### config.mk
export PLATFORM = ihp-sg13g2
export DESIGN_NAME = serial_adder_seq
export DESIGN_NICKNAME = d
export VERILOG_FILES = /design/src/rtl/serial_adder_seq.sv
export SDC_FILE = /design/constraint.sdc
export NUM_CORES = 1
export LEC_CHECK = 0
export ABC_AREA = 0
export BUFFER_PORTS_ARGS = -buffer_cell sg13g2_buf_2
export CORE_MARGIN = 20
export CORE_UTILIZATION = 40
export CTS_CLUSTER_DIAMETER = 80
export DETAILED_ROUTE_END_ITERATION = 6
export GPL_TIMING_DRIVEN = 0
export PLACE_DENSITY = 0.73
export SLEW_MARGIN = 10
export SYNTH_ARGS = -nofsm -noshare
export SYNTH_HDL_FRONTEND = slang
export SYNTH_SLANG_ARGS = --single-unit
### constraint.sdc
create_clock -name clk -period 1.4 [get_ports clk]
set_input_delay 0.21 -clock clk [delete_from_list [all_inputs] [get_ports clk]]
set_output_delay 0.21 -clock clk [all_outputs]
set_load 0.02 [all_outputs]
### src/rtl/serial_adder_seq.sv
// serial_adder_seq: multi-cycle WIDTH-bit adder built on one 2-bit `adder`
// slice. Two bits are added per clock, least-significant pair first, with
// the inter-slice carry held in a register.
//
// Optional build macro: SERIAL_ADDER_OVF_EN
//   When defined, adds the `ovf` output (two's-complement signed overflow of
//   a+b+c_in). When undefined, the port and its logic do not exist.

// Two-bit ripple slice: {c_out, s} = a + b + c_in.
module adder (
    input  logic [1:0] a,
    input  logic [1:0] b,
    input  logic       c_in,
    output logic [1:0] s,
    output logic       c_out
);
    logic [2:0] total_s;

    assign total_s = {1'b0, a} + {1'b0, b} + {2'b00, c_in};
    assign s       = total_s[1:0];
    assign c_out   = total_s[2];
endmodule

module serial_adder_seq #(
    parameter int WIDTH = 8
) (
    input  logic             clk,
    input  logic             rst,
    input  logic             start,
    input  logic [WIDTH-1:0] a,
    input  logic [WIDTH-1:0] b,
    input  logic             c_in,
    output logic             busy,
    output logic             done,
    output logic [WIDTH-1:0] sum,
    output logic             c_out
`ifdef SERIAL_ADDER_OVF_EN
    ,
    output logic             ovf
`endif
);
    localparam int SLICES = WIDTH / 2;
    localparam int IDX_W  = (SLICES > 1) ? $clog2(SLICES) : 1;
    localparam logic [IDX_W-1:0] LAST_IDX = IDX_W'(SLICES - 1);

    // An odd or too-small width cannot be split into 2-bit slices.
    generate
        if ((WIDTH < 2) || ((WIDTH % 2) != 0)) begin : g_width_check
            $error("serial_adder_seq: WIDTH must be even and >= 2");
        end
    endgenerate

    typedef enum logic [1:0] {
        IDLE = 2'b00,
        RUN  = 2'b01,
        DONE = 2'b10
    } state_t;

    state_t           state_r;
    state_t           state_next_s;
    logic [IDX_W-1:0] idx_r;
    logic             carry_r;
    logic [WIDTH-1:0] a_r;
    logic [WIDTH-1:0] b_r;
    logic [WIDTH-1:0] sum_r;
    logic             c_out_r;
    logic             busy_r;
    logic             done_r;

    logic             load_s;
    logic             step_s;
    logic             last_s;
    logic [1:0]       slice_a_s;
    logic [1:0]       slice_b_s;
    logic [1:0]       slice_s_s;
    logic             slice_c_s;
    logic [WIDTH-1:0] sum_next_s;

    adder u_adder (
        .a     (slice_a_s),
        .b     (slice_b_s),
        .c_in  (carry_r),
        .s     (slice_s_s),
        .c_out (slice_c_s)
    );

    assign last_s = (idx_r == LAST_IDX);

    // Select the operand pair for the current slice and merge its result into the sum.
    always_comb begin
        slice_a_s  = 2'b00;
        slice_b_s  = 2'b00;
        sum_next_s = sum_r;
        for (int k = 0; k < SLICES; k++) begin
            if (idx_r == IDX_W'(k)) begin
                slice_a_s                = a_r[2*k +: 2];
                slice_b_s                = b_r[2*k +: 2];
                sum_next_s[2*k +: 2]     = slice_s_s;
            end else begin
                slice_a_s  = slice_a_s;
                slice_b_s  = slice_b_s;
                sum_next_s = sum_next_s;
            end
        end
    end

    // Next-state and datapath control decode.
    always_comb begin
        state_next_s = state_r;
        load_s       = 1'b0;
        step_s       = 1'b0;
        case (state_r)
            IDLE: begin
                if (start) begin
                    load_s       = 1'b1;
                    state_next_s = RUN;
                end else begin
                    state_next_s = IDLE;
                end
            end
            RUN: begin
                step_s = 1'b1;
                if (last_s) begin
                    state_next_s = DONE;
                end else begin
                    state_next_s = RUN;
                end
            end
            DONE: begin
                if (start) begin
                    load_s       = 1'b1;
                    state_next_s = RUN;
                end else begin
                    state_next_s = IDLE;
                end
            end
            default: begin
                state_next_s = IDLE;
            end
        endcase
    end

    // State register.
    always_ff @(posedge clk) begin
        if (rst) begin
            state_r <= IDLE;
        end else begin
            state_r <= state_next_s;
        end
    end

    // Operand capture, per-slice sum/carry update and registered status flags.
    always_ff @(posedge clk) begin
        if (rst) begin
            a_r     <= {WIDTH{1'b0}};
            b_r     <= {WIDTH{1'b0}};
            idx_r   <= {IDX_W{1'b0}};
            carry_r <= 1'b0;
            sum_r   <= {WIDTH{1'b0}};
            c_out_r <= 1'b0;
            busy_r  <= 1'b0;
            done_r  <= 1'b0;
        end else begin
            if (load_s) begin
                a_r     <= a;
                b_r     <= b;
                carry_r <= c_in;
                idx_r   <= {IDX_W{1'b0}};
                sum_r   <= {WIDTH{1'b0}};
                c_out_r <= 1'b0;
            end else if (step_s) begin
                sum_r   <= sum_next_s;
                carry_r <= slice_c_s;
                idx_r   <= idx_r + IDX_W'(1);
                if (last_s) begin
                    c_out_r <= slice_c_s;
                end
            end
            busy_r <= (state_next_s == RUN);
            done_r <= (state_next_s == DONE);
        end
    end

`ifdef SERIAL_ADDER_OVF_EN
    logic ovf_r;

    // Signed overflow: carry into the MSB (a1^b1^s1 of the last slice) XOR carry out.
    always_ff @(posedge clk) begin
        if (rst) begin
            ovf_r <= 1'b0;
        end else if (load_s) begin
            ovf_r <= 1'b0;
        end else if (step_s && last_s) begin
            ovf_r <= (slice_a_s[1] ^ slice_b_s[1] ^ slice_s_s[1]) ^ slice_c_s;
        end
    end

    assign ovf = ovf_r;
`endif

    assign busy  = busy_r;
    assign done  = done_r;
    assign sum   = sum_r;
    assign c_out = c_out_r;

endmodule

; Word-level counts from Yosys, hierarchy flattened
; Index checks and enable logic that the tools add are counted.
[word_totals]
output_inout_bits = 11
ff_bits = 32
[classes]
eq_ne = 7
n_mux = 16
reduce_logical = 9
addsub = 3
[op_table]
columns = operator, count
row1 = 2-bit 2-to-1 mux, 9
row2 = "2-bit equality test, second input constant", 4
row3 = 2-bit AND reduction, 4
row4 = "2-bit by 1-bit equality test with 1-bit output, second input constant", 3
row5 = 1-bit 2-to-1 mux, 6
row6 = 2-bit logical NOT, 2
row7 = 2-bit one-hot mux with 2 select lines, 1
row8 = 2-bit OR reduction, 2
row9 = 2-bit by 2-bit adder with 3-bit output, 1
row10 = 3-bit by 1-bit adder with 3-bit output, 1
row11 = "2-bit by 1-bit adder with 2-bit output, second input constant", 1
row12 = 2-bit nonzero test, 1

; Depth between registers and ports, before layout
; Gate-level depths: netlist (run 1).
[depth]
ltp_word = 9
depth_mapped = 6
mapped_depth_nobuf = 5

; Modules after synthesis
; Synthesis (run 1) repeated with hierarchy kept, for this count alone.
[hier_totals]
hier_cells = 147
hier_area_um2 = 2714.3
[modules_own_cells]
columns = module, n_inst, seq_area_each_um2, cells_each, area_per_inst_um2
row1 = serial_adder_seq, 1, 1469.7, 138, 2610.9
row2 = adder, 1, 0.0, 9, 103.4

; Least setup slack after synthesis (run 1)
; OpenSTA, ideal clock, no wires.
[synth_timing]
path_type = reg2reg
from = register idx_r[0]
to = register sum_r[5], in the netlist sum[5]
t_arrival_ns = 1.002
setup_slack_ns = 0.271
path_buffers = 1
stages_incl_launch_ff = 7
path_cell_list = dfrbpq_1 -> buf_16 -> mux4_1 -> o21ai_1 -> a21o_2 -> nand4_1 -> a21oi_1
[synth_between]
elab_chain_cells = 7
word_cells_on_any_way = 15
classes_between = add/sub (2) / eq/ne (3) / mux (8) / reduce/logical (2)
[synth_rtl]
columns = item, line_no
row1 = "start, declared", 61  ; logic [IDX_W-1:0] idx_r;
row2 = "start signal, assigned", 157  ; idx_r <= {IDX_W{1'b0}};
row3 = "start signal, assigned", 168  ; idx_r <= {IDX_W{1'b0}};
row4 = "start signal, assigned", 174  ; idx_r <= idx_r + IDX_W'(1);
row5 = 2-bit logical NOT, 95  ; if (idx_r == IDX_W'(k)) begin
row6 = 2-bit 2-to-1 mux (4 in series), 95
row7 = 2-bit by 2-bit adder with 3-bit output, 19  ; assign total_s = {1'b0, a} + {1'b0, b} + {2'b00, c_in};
row8 = 3-bit by 1-bit adder with 3-bit output, 19
row9 = "end signal, assigned", 159  ; sum_r <= {WIDTH{1'b0}};
row10 = "end signal, assigned", 169  ; sum_r <= {WIDTH{1'b0}};
row11 = "end signal, assigned", 172  ; sum_r <= sum_next_s;
row12 = "end, declared", 65  ; logic [WIDTH-1:0] sum_r;
; Several ways; a longest one is shown, not always the timed one.
; A chain may end at the register's enable or synchronous reset.

; Worst setup path in the final report (run 1)
; Same ends and word-level chain as after synthesis.

==> flow_summary.yaml, run 1 <==
route:
  wl_metal2_mm: 2.60
  vias_per_cell: 5.13
  metal3_length_mm: 2.28
  vias: 1216
  wl_mm: 4.97
  wl_metal4_um: 91
  wl_per_cell_um: 21.0
  ant_nets: 0
  drt_iter0_markers: 53
  dr.pass1.iters: 4
  drc_errors: 0
floorplan:
  ioPinCount: 31
  dieArea_mm2: 0.0148
  dieWidth_um: 122
  fp-row-count: 20
  n_tap_cell: 0
  core_mm2: 0.00617
  die_h_um: 122
  start_util_pct: 43.4
hold_path:
  hp-class: "in2reg"
  hold_depth: 2
layout:
  mostFrequentLayoutCells: "43 x nand2_1, 30 x tiehi, 30 x buf_2"
  n_antenna_cell: 0
  syn2layout_area_growth_pct: 28.1
  layout_commonest_cell: "nand2_1"
  design_area_mm2: 0.00343
  num-nets-final: 257
  drive_above_1_share_pct: 19.4
  fillers: 358
sta:
  setup_viol: 0
  max_clock_freq_mhz: 758
  finalWorstSetupSlack_ns: 0.0810
  drv_fanout: 0
  slew_headroom_pct: 89.8
  skew_ns: 0.00743
  fin_crit_ns: 1.32
  tightestPinTransition_ns: 0.256
  hold_viol_final: 0
  period_share_pct: 94.2
  drv_slew: 0
placed_design:
  pre_cts_slack_ns: -0.181
  hpwl_mm: 3.86
  gp_congestion: 0.496
  placed_area_mm2: 0.00322
  portBuffers: 29
power_and_ir_drop:
  p_per_area_mw_per_mm2: 535
  p_leak_nw: 184
  p_sw_share_pct: 16.7
  p_clk_share_pct: 24.0
  peakVddDrop_v: 0.00348
  p_comb_share_pct: 9.8
  switchingPower_uw: 307
  internal_power_mw: 1.53
  power_frac_seq_pct: 66.2
critical_path:
  cp.required_ns: 1.49
  critical_path.max_stage_delay_ns: 0.22
  cp_data_arrival_time_ns: 1.41
  crit_path_start_kind: "register"
  rr_worst_depth: 9
  cp_max_fo: 8
  slowest_stage: "mux4_1"
  endpoint_kind: "register"
  crit_type: "reg2reg"
  crit_chain: "buf_16 -> buf_8 -> mux4_1 -> buf_1 -> nand2_1 -> nand3_1 -> buf_4 -> nand4_1 -> a21oi_1"
cts:
  cts_tree: "done"
  clk_pin_slew_ns: 0.04
  clockBufferDepth: 2
  cts_made_buffers: 9
  clock_sinks: 30
  insertion_delay_ns: 0.23
  ctsRootBufferMaster: "buf_4"
  h-tree-depth: 3
synth:
  synth_comb_area_leader: "simple AND/OR/NAND/NOR gates"
  avgSynthCellArea_um2: 17.5
  synth-compound-area-share_pct: 11.3
  synth_xor_area_share_pct: 2.17
  synthMuxAreaShare_pct: 5.69
  synth-simple-area-share_pct: 21.3
  synth_cell_types: 22
  ys_seq_area_share_pct: 54.9
  postSynthCellCount: 153
  yosys_warnings: 1
  syn_area_mm2: 0.00268
  ys_ff_latch: 30
global_route:
  grt_max_degree: 9
  grt_pass1_wl_mm: 7.92
  grt-ovfl-total: 0
  grt_usage_pct: 5.11
  first_global_vias: 1332
  antenna_found_initial: 0
outcome:
  status: "finished clean"
flow_run:
  maxCapViolCount: 0
path summary, 6_finish.rpt:
kind	from	to	slack [ns]
hold reg to reg	a_r[7]$_SDFFE_PP0P_	a_r[7]$_SDFFE_PP0P_	0.30
setup / recovery	idx_r[0]$_SDFFE_PP0P_	sum[5]$_SDFFE_PP0P_	0.08
setup reg to reg	idx_r[0]$_SDFFE_PP0P_	sum[5]$_SDFFE_PP0P_	0.08
hold / removal	rst	b_r[7]$_SDFFE_PP0P_	0.13
cells by family after synthesis:
family | Yosys count
compound gates | 32
buf+inv | 10
simple gates | 72
xor+xnor | 4
other cells | 1
mux | 4
flops | 30
metrics by stage:
stage / hold slack (ns) / setup TNS, ns / util, % / instances / power, mW
4_1_cts: 0.123 / 0 / 54.8 / 233 / 1.84
6_report: 0.130 / 0 / 55.6 / 237 / 1.84
3_3_place_gp: 0.289 / 0 / 51.1 / 211 / 1.38
5_1_grt: 0.119 / -0.0344 / 55.6 / 237 / 1.91
3_5_place_dp: 0.294 / -1.14 / 52.1 / 220 / 1.39
2_1_floorplan: 0.277 / 0 / - / 182 / 1.34
worst max-delay path: cells and delay by family (launching register included):
kind,cells,cell delay (ns)
compound gates,1,0.09
buf+inv,4,0.36
flops,1,0.20
mux,1,0.22
simple gates,3,0.32
registers in the layout, indices dropped and copies added, names as in the netlist:
name and count:
a_r 8, busy 1, carry_r 1, idx_r 2, sum 8, b_r 8
done 1, c_out 1
Yosys cell counts (all sizes together):
master	instances	area share [%]
o21ai	2	0.68
nand2b	7	2.4
nor2	8	2.2
or2	2	0.68
mux4	4	5.7
xnor2	3	1.6
a22oi	2	0.81
nor2b	3	1.0
buf	10	4.4
nand3	5	1.7
nor3	1	0.34
a21o	2	1.0
xor2	1	0.54
a21oi	26	8.8
tiehi	1	0.27
nand3b	2	0.95
nand4	1	0.41
nand2	43	12
dfrbpq	30	55
final cells by class:
| cell class | count | area, um^2 | area share [%] |
|---|---|---|---|
| clock inverters | 2 | 10.9 | 0.317 |
| tie cells | 30 | 218 | 6.35 |
| clock buffers | 9 | 131 | 3.81 |
| multi-input cells | 112 | 1080 | 31.6 |
| flip-flops and latches | 30 | 1470 | 42.9 |
| plain buffers | 10 | 118 | 3.44 |
| repair buffers | 44 | 397 | 11.6 |
per-layer routing:
layer   global-route usage, %  part of all wire (%)  up-vias
Metal4                      0                   1.8        0
Metal3                   8.15                    46       13
Metal5                      0                     0        -
Metal1                      -                     -      684
Metal2                   12.8                    52      519
power groups by stage:
stage	Combinational [mW]	Sequential, mW	Clock [mW]
2_1_floorplan	0.112	1.23	0
3_5_place_dp	0.167	1.23	0
4_1_cts	0.170	1.21	0.460
6_report	0.180	1.22	0.442
3_3_place_gp	0.155	1.23	0
5_1_grt	0.198	1.22	0.496
repair_timing:
item / CTS / global route
hold buffers: 0 / 0
setup endpoints to repair: 10 / 8
resized for setup: 2 / 4
pin swaps: 0 / 5
setup buffers: 2 / 4
Note: power is estimated with default switching activity, not from simulation.
==> run 2, diff against run 1 <==
--- a/config.mk
+++ b/config.mk
@@ -6,7 +6,7 @@
 export NUM_CORES = 1
 export LEC_CHECK = 0
 export ABC_AREA = 0
-export BUFFER_PORTS_ARGS = -buffer_cell sg13g2_buf_2
+export BUFFER_PORTS_ARGS = -buffer_cell sg13g2_buf_4
 export CORE_MARGIN = 20
 export CORE_UTILIZATION = 40
 export CTS_CLUSTER_DIAMETER = 80
==> flow_summary.yaml, run 2 (same netlist as run 1, synthesis figures left out) <==
placed_design:
  dp_cells: 220
  hpwl_mm: 3.83
  gp_congestion: 0.497
  pre_cts_slack_ns: -0.190
  portBuffers: 29
cts:
  cts_tree: "done"
  clock_sinks: 30
  clk_pin_slew_ns: 0.04
  h-tree-depth: 3
  cts_made_buffers: 9
  clockBufferDepth: 2
  ctsRootBufferMaster: "buf_4"
  hold_buffers: 0
  insertion_delay_ns: 0.22
floorplan:
  ioPinCount: 31
  fp-row-count: 20
  die_h_um: 122
  dieWidth_um: 122
  dieArea_mm2: 0.0148
  start_util_pct: 43.4
  core_mm2: 0.00617
  n_tap_cell: 0
flow_run:
  maxCapViolCount: 0
power_and_ir_drop:
  peakVddDrop_v: 0.00323
  p_clk_share_pct: 23.7
  p_leak_nw: 179
  p_per_area_mw_per_mm2: 517
  power_frac_seq_pct: 65.9
  internal_power_mw: 1.54
  p_comb_share_pct: 10.4
  switchingPower_uw: 303
  p_sw_share_pct: 16.4
critical_path:
  endpoint_kind: "register"
  cp.required_ns: 1.50
  cp_max_fo: 8
  crit_type: "reg2reg"
  crit_path_start_kind: "register"
  cp_data_arrival_time_ns: 1.42
  rr_worst_depth: 8
route:
  wl_metal4_um: 44
  wl_per_cell_um: 20.9
  top_layer_used: "Metal4"
  wl_metal2_mm: 2.66
  metal3_length_mm: 2.21
  vias: 1206
  drc_errors: 0
  drt_iter0_markers: 63
  vias_per_cell: 5.13
  ant_nets: 0
  wl_mm: 4.92
  dr.pass1.iters: 4
global_route:
  first_global_vias: 1323
  grt-ovfl-total: 0
  antenna_found_initial: 0
  grt_max_degree: 9
  grt_usage_pct: 5.29
  grt_pass1_wl_mm: 8.17
layout:
  drive_above_1_share_pct: 19.1
  mostFrequentLayoutCells: "43 x nand2_1, 40 x buf_4, 30 x tiehi"
  multi_input_area_mm2: 0.00108
  finalNonFillerCells: 235
  syn2layout_area_growth_pct: 33.4
  fillers: 353
  n_antenna_cell: 0
  num-nets-final: 255
  layout_commonest_cell: "nand2_1"
  final_util_pct: 57.9
  seqCellArea_mm2: 0.00147
sta:
  finalWorstSetupSlack_ns: 0.0829
  setup_viol: 0
  fin_crit_ns: 1.32
  hold_viol_final: 0
  period_share_pct: 94.1
  drv_slew: 0
  tightestPinTransition_ns: 0.225
  skew_ns: 0.00329
  drv_fanout: 0
  slew_headroom_pct: 91.0
  worst_hold_slack_ns: 0.125
  max_clock_freq_mhz: 759
outcome:
  status: "finished clean"
hold_path:
  hold_depth: 2
  hp-class: "in2reg"
run 2: final cells by class:
cell class	instances	share of cell area, %
clock buffers	9	3.66
flip-flops and latches	30	41.2
plain buffers	10	3.30
clock inverters	2	0.305
tie cells	30	6.09
repair buffers	42	15.1
multi-input cells	112	30.3
run 2: worst max-delay path, stage by stage (launching register included):
cell and delay (ns):
dfrbpq_2 0.20, buf_16 0.08, buf_8 0.08, mux4_1 0.25, buf_1 0.09, xor2_1 0.11, xnor2_1 0.16, o21ai_1 0.11
nor2b_1 0.11
run 2: per-layer routing:
layer	track usage, %	vias to the layer above
Metal1	-	678
Metal2	14.2	520
Metal3	7.75	8
Metal4	0	0
Metal5	0	-
run 2: timing repair:
action / 4_1_cts / 5_1_grt
setup buffers: 0 / 4
setup endpoints to repair: 10 / 8
resized for setup: 3 / 2
pin swaps: 2 / 3
run 2: final timing paths:
kind / slack, ns / startpoint / end
setup / recovery: 0.08 / idx_r[0]$_SDFFE_PP0P_ / sum[6]$_SDFFE_PP0P_
hold / removal: 0.13 / rst / b_r[7]$_SDFFE_PP0P_
setup reg to reg: 0.08 / idx_r[0]$_SDFFE_PP0P_ / sum[6]$_SDFFE_PP0P_
hold reg to reg: 0.30 / b_r[7]$_SDFFE_PP0P_ / b_r[7]$_SDFFE_PP0P_
run 2: through the flow:
stage	power (mW)	area [um^2]	TNS, ns
floorplan	1.34	2890	0
global placement	1.40	3310	0
detailed placement	1.41	3370	-1.36
CTS	1.85	3530	0
global route	1.93	3570	-0.00283
finish	1.85	3570	0
run 2: power groups by stage:
stage	clock network, mW	registers, mW	logic, mW
2_1_floorplan	0	1.23	0.112
3_3_place_gp	0	1.23	0.169
3_5_place_dp	0	1.23	0.180
4_1_cts	0.455	1.22	0.183
5_1_grt	0.500	1.22	0.213
6_report	0.438	1.22	0.192
